### src/rtl/eth_pcs_rx_block_sync_pkg.sv
// Shared 10GBASE-R PCS receive constants and the block-sync FSM state type.
// Also provides the sync-header validity helper used by the block-sync logic.
package eth_pcs_params;

  localparam int unsigned W_SYNC = 2;
  localparam logic [W_SYNC-1:0] SYNC_DATA = 2'b01;
  localparam logic [W_SYNC-1:0] SYNC_CTRL = 2'b10;

  // 64 headers per test window; 16 bad headers in one window force a slip.
  localparam int unsigned SH_VAL_TH = 64;
  localparam int unsigned SH_INVAL_TH = 16;
  localparam int unsigned W_SH_VAL_TH = $clog2(SH_VAL_TH);
  localparam int unsigned W_SH_INVAL_TH = $clog2(SH_INVAL_TH);

  typedef enum logic [1:0] {
    StLockInit,
    StResetCnt,
    StTestSh,
    StSlipWait
  } blk_sync_state_e;

  function automatic logic sh_valid(input logic [W_SYNC-1:0] hdr);
    return (hdr == SYNC_DATA) || (hdr == SYNC_CTRL);
  endfunction

endpackage

### src/rtl/eth_pcs_rx_block_sync.sv
// 66-bit block alignment FSM: tests sync headers per 64-header window and requests
// single-bit gearbox slips until a clean window is seen.
module eth_pcs_rx_block_sync
  import eth_pcs_params::*;
#(
  parameter int unsigned SLIP_WAIT = 4
) (
  input  logic              clk,
  input  logic              rst,
  input  logic [W_SYNC-1:0] i_hdr,
  input  logic              i_hdr_vld,
  output logic              o_slip,
  output logic              o_block_lock
);

  localparam int unsigned WaitW = (SLIP_WAIT > 0) ? $clog2(SLIP_WAIT + 1) : 1;
  localparam logic [WaitW-1:0] WaitLast = WaitW'((SLIP_WAIT > 0) ? SLIP_WAIT - 1 : 0);
  localparam logic [W_SH_VAL_TH-1:0] ShLast = W_SH_VAL_TH'(SH_VAL_TH - 1);
  localparam logic [W_SH_INVAL_TH-1:0] InvLast = W_SH_INVAL_TH'(SH_INVAL_TH - 1);

  blk_sync_state_e          state_q, state_d;
  logic [W_SH_VAL_TH-1:0]   sh_cnt_q, sh_cnt_d;
  logic [W_SH_INVAL_TH-1:0] inv_cnt_q, inv_cnt_d;
  logic [WaitW-1:0]         wait_cnt_q, wait_cnt_d;
  logic                     slip_q, slip_d;
  logic                     lock_q, lock_d;

  always_comb begin
    state_d    = state_q;
    sh_cnt_d   = sh_cnt_q;
    inv_cnt_d  = inv_cnt_q;
    wait_cnt_d = wait_cnt_q;
    slip_d     = 1'b0;
    lock_d     = lock_q;

    unique case (state_q)
      StLockInit: begin
        lock_d  = 1'b0;
        state_d = StResetCnt;
      end

      StResetCnt: begin
        sh_cnt_d  = '0;
        inv_cnt_d = '0;
        state_d   = StTestSh;
      end

      StTestSh: begin
        if (i_hdr_vld) begin
          if (sh_valid(i_hdr)) begin
            if (sh_cnt_q == ShLast) begin
              if (inv_cnt_q == '0) lock_d = 1'b1;
              state_d = StResetCnt;
            end else begin
              sh_cnt_d = sh_cnt_q + 1'b1;
            end
          end else if (!lock_q || (inv_cnt_q == InvLast)) begin
            lock_d     = 1'b0;
            slip_d     = 1'b1;
            wait_cnt_d = '0;
            state_d    = StSlipWait;
          end else if (sh_cnt_q == ShLast) begin
            state_d = StResetCnt;
          end else begin
            sh_cnt_d  = sh_cnt_q + 1'b1;
            inv_cnt_d = inv_cnt_q + 1'b1;
          end
        end
      end

      StSlipWait: begin
        // Headers seen here come from a gearbox that is still re-aligning.
        if (SLIP_WAIT == 0) begin
          state_d = StResetCnt;
        end else if (i_hdr_vld) begin
          if (wait_cnt_q == WaitLast) begin
            wait_cnt_d = '0;
            state_d    = StResetCnt;
          end else begin
            wait_cnt_d = wait_cnt_q + 1'b1;
          end
        end
      end

      default: state_d = StLockInit;
    endcase
  end

  always_ff @(posedge clk) begin
    if (rst) begin
      state_q    <= StLockInit;
      sh_cnt_q   <= '0;
      inv_cnt_q  <= '0;
      wait_cnt_q <= '0;
      slip_q     <= 1'b0;
      lock_q     <= 1'b0;
    end else begin
      state_q    <= state_d;
      sh_cnt_q   <= sh_cnt_d;
      inv_cnt_q  <= inv_cnt_d;
      wait_cnt_q <= wait_cnt_d;
      slip_q     <= slip_d;
      lock_q     <= lock_d;
    end
  end

  assign o_slip       = slip_q;
  assign o_block_lock = lock_q;

endmodule

### config.mk
export PLATFORM = asap7
export DESIGN_NAME = eth_pcs_rx_block_sync
export DESIGN_NICKNAME = d
export VERILOG_FILES = /design/src/rtl/eth_pcs_rx_block_sync_pkg.sv /design/src/rtl/eth_pcs_rx_block_sync.sv
export SDC_FILE = /design/constraint.sdc
export NUM_CORES = 1
export LEC_CHECK = 0
export ABC_AREA = 0
export BUFFER_PORTS_ARGS = -buffer_cell BUFx2_ASAP7_75t_R
export CORE_UTILIZATION = 59
export CORNER = WC
export DETAILED_ROUTE_END_ITERATION = 10
export GPL_ROUTABILITY_DRIVEN = 0
export HOLD_SLACK_MARGIN = 6.0
export PLACE_DENSITY = 0.89
export SLEW_MARGIN = 20
export SYNTH_ARGS = -nofsm -noshare
export SYNTH_HDL_FRONTEND = slang
export SYNTH_SLANG_ARGS = --single-unit
### constraint.sdc
# times in ps, capacitances in fF
create_clock -name clk -period 530 [get_ports clk]
set_input_delay 53 -clock clk [delete_from_list [all_inputs] [get_ports clk]]
set_output_delay 53 -clock clk [all_outputs]
set_load 5 [all_outputs]
==> flow_summary.json <==
{
  "dieArea_um2": 50.4,
  "skew_ps": 6.74,
  "synth-simple-area-share_pct": 33.0,
  "max_freq_mhz": 2290,
  "htree_levels": 1,
  "ys_ff_latch": 17,
  "synth-compound-area-share_pct": 21.1,
  "synthArstFlopShare_pct": 0,
  "num_rows": 18,
  "finalNetCount": 132,
  "yosys_most_used_dff": "DFFHQNx1",
  "portBuffers": 6,
  "drt_iter0_markers": 38,
  "ir_drop_v": 0.00191,
  "outcome": "finished clean",
  "synth_xor_area_share_pct": 1.05,
  "fin_ws_ps": 93.7,
  "crit_family": "simple AND/OR/NAND/NOR gates",
  "grt_pass1_vias": 969,
  "grt_overflow": 0,
  "final-seq-area_um2": 4.96,
  "yosys_warnings": 1,
  "io_pins": 7,
  "hpwl_um": 176,
  "fill_cells": 140,
  "yosysUniqueCellTypes": 32,
  "routed_wl_um": 239,
  "firstDrtPassIters": 2,
  "worstPathArrival_ps": 483,
  "path_class": "register to register",
  "crit_buf_inv": 1,
  "grt_max_degree": 21,
  "grt.total_usage_pct": 6.24,
  "hold_viol_final": 0,
  "seq_area_frac_synth_pct": 32.4,
  "tightest_slew_ps": 141,
  "post_cts_resized": 0,
  "grt_busiest_layer": "M2",
  "hold_class": "input port to register",
  "wl_m4_um": 15,
  "path_cells": "INVx2 -> OR3x1 -> OR5x1 -> OR4x1 -> AOI21x1",
  "synth_adder_area_share_pct": 0,
  "numCtsBuffers": 3,
  "cts_tree": "done",
  "clock_path_buffers": 2,
  "root_buffer": "BUFx2",
  "report.final.slew_viol_count": 0,
  "p_per_area_nw_per_um2": 3810,
  "rsz0062_at_grt": "false",
  "die_h_um": 7.10,
  "gr-usage-m2_pct": 14.1,
  "clkLatencyLatePin_ps": 67,
  "start_util_pct": 62.8,
  "synthesis.nets": 131,
  "dpl_worst_slack_ps": 103,
  "synth_comb_area_leader": "simple AND/OR/NAND/NOR gates",
  "vias": 1061,
  "multi_input_comb_area_um2": 8.46,
  "fin_cells": 162,
  "avgViaCountPerCell": 6.55,
  "grt_first_pass_wirelength_um": 413,
  "areaGrowthSynthToFinish_pct": 5.61,
  "leakage_nw": 182,
  "placed_cells": 158,
  "syn-cell-area_um2": 15.3,
  "wl_m2_um": 96,
  "drive_gt1_share_pct": 19.0,
  "wl_m3_um": 120,
  "fp.coreArea_um2": 24.4,
  "path_clk_slew_ps": 47,
  "cts_setup_buffers": 0,
  "cap_violations": 0,
  "clock-sinks": 17,
  "ant_nets": 0,
  "critPathRequiredTime_ps": 577,
  "wire_per_inst_um": 1.48,
  "drc": 0,
  "diodes": 0,
  "hold_buffers": 0,
  "synth_area_per_cell_um2": 0.122,
  "die_x_um": 7.10,
  "crit_slowest_cell": "DFFHQNx1",
  "fin_crit_sh_pct": 82.3,
  "synth_cells": 126,
  "fin_crit_ps": 436,
  "tns_ps": 0,
  "relSlewSlack_pct": 55.9,
  "worstSetupEndpointType": "register",
  "path_max_fanout": 9,
  "max_stage_delay_ps": 131,
  "finalSetupViolations": 0,
  "use_m4_pct": 1.75,
  "critPathLaunchType": "register",
  "use_m3_pct": 12.2
}
[worst register-to-register path, stage by stage (launching register included)]
cell	delay (ps)
DFFHQNx1	131
INVx2	38
OR3x1	54
OR5x1	105
OR4x1	70
AOI21x1	20
[layout make-up]
class	count	share of cell area [%]
Clock buffer	4	2.61
Inverter	19	5.32
Multi-Input combinational cell	80	52.3
Sequential cell	17	30.6
Tap cell	36	6.49
Timing Repair Buffer	6	2.70
[sequential cells by signal, indices dropped and copies added, names as in the netlist]
name          flops
o_block_lock      1
inv_cnt_q         4
wait_cnt_q        3
o_slip            1
sh_cnt_q          6
state_q           2
[where the power goes]
part / total, mW / internal, mW / switching (mW)
logic: 0.00891 / 0.00342 / 0.00536
clock network: 0.0205 / 0.0107 / 0.00974
registers: 0.0322 / 0.0307 / 0.00148
[cells by family (layout without fill, tap and decap cells)]
family                    Yosys count  in the layout
xor gates and xnor gates            1              1
and+or+nand+nor                    51             51
AOI/OAI and AO/OA                  28             28
buffers and inverters              29             29
DFF                                17             17
[Yosys cell counts, types with 3 or more instances]
cell type	n	area, um^2
DFFHQNx1	17	4.96
OA21x2	3	0.306
AND3x1	4	0.350
NOR2x1	12	1.05
NAND2x1	3	0.262
OR4x1	6	0.612
BUFx3	4	0.350
BUFx6f	3	0.437
AND4x1	6	0.612
INVx1	17	0.744
OR3x1	9	0.787
AO21x1	10	0.875
AOI21x1	3	0.350
[metal layers]
| layer | part of all wire [%] | up-vias |
|---|---|---|
| M1 | - | 443 |
| M2 | 40 | 567 |
| M3 | 50 | 44 |
| M4 | 6.3 | 7 |
| M5 | 2.9 | 0 |
| M6 | 0 | 0 |
| M7 | 0 | - |
[layout by cell type (no fill, tap or decap)]
cell / instances
AOI211x1: 2
AND4x1: 6
OA21x2: 3
AO221x1: 2
OAI21x1: 2
NOR2x2: 1
OR5x1: 2
AO32x1: 2
INVx1: 17
AND2x2: 2
AO21x1: 10
OR4x1: 6
OR4x2: 1
AND3x1: 4
OR3x1: 9
NAND3x1: 1
NOR2x1: 12
BUFx10: 1
NAND2x1: 3
AOI21x1: 3
OA31x2: 1
XOR2x2: 1
NOR3x1: 2
INVx2: 2
OAI22x1: 1
DFFHQNx1: 17
AND4x2: 1
AND5x1: 1
BUFx2: 9
OA211x2: 2
[stage by stage]
stage | hold slack, ps | area (um^2) | total power [mW] | util [%]
finish | 44.8 | 16.2 | 0.0616 | 66.3
global route | 42.5 | 16.2 | 0.0632 | 66.3
global placement | 80.2 | 15.8 | 0.0421 | 64.6
floorplan | 75.6 | 15.3 | 0.0426 | -
detailed placement | 79.9 | 15.8 | 0.0423 | 64.6
CTS | 43.4 | 16.2 | 0.0616 | 66.3
[path summary, 6_finish.rpt]
path                 startpoint            end  slack, ps  cells after the start
hold reg to reg   wait_cnt_q[2]  wait_cnt_q[2]         80                      1
setup reg to reg     state_q[0]   inv_cnt_q[3]         94                      5
setup / recovery     state_q[0]   inv_cnt_q[3]         94                      5
hold / removal              rst  wait_cnt_q[1]         45                      2
(Power assumes the default switching activity.)
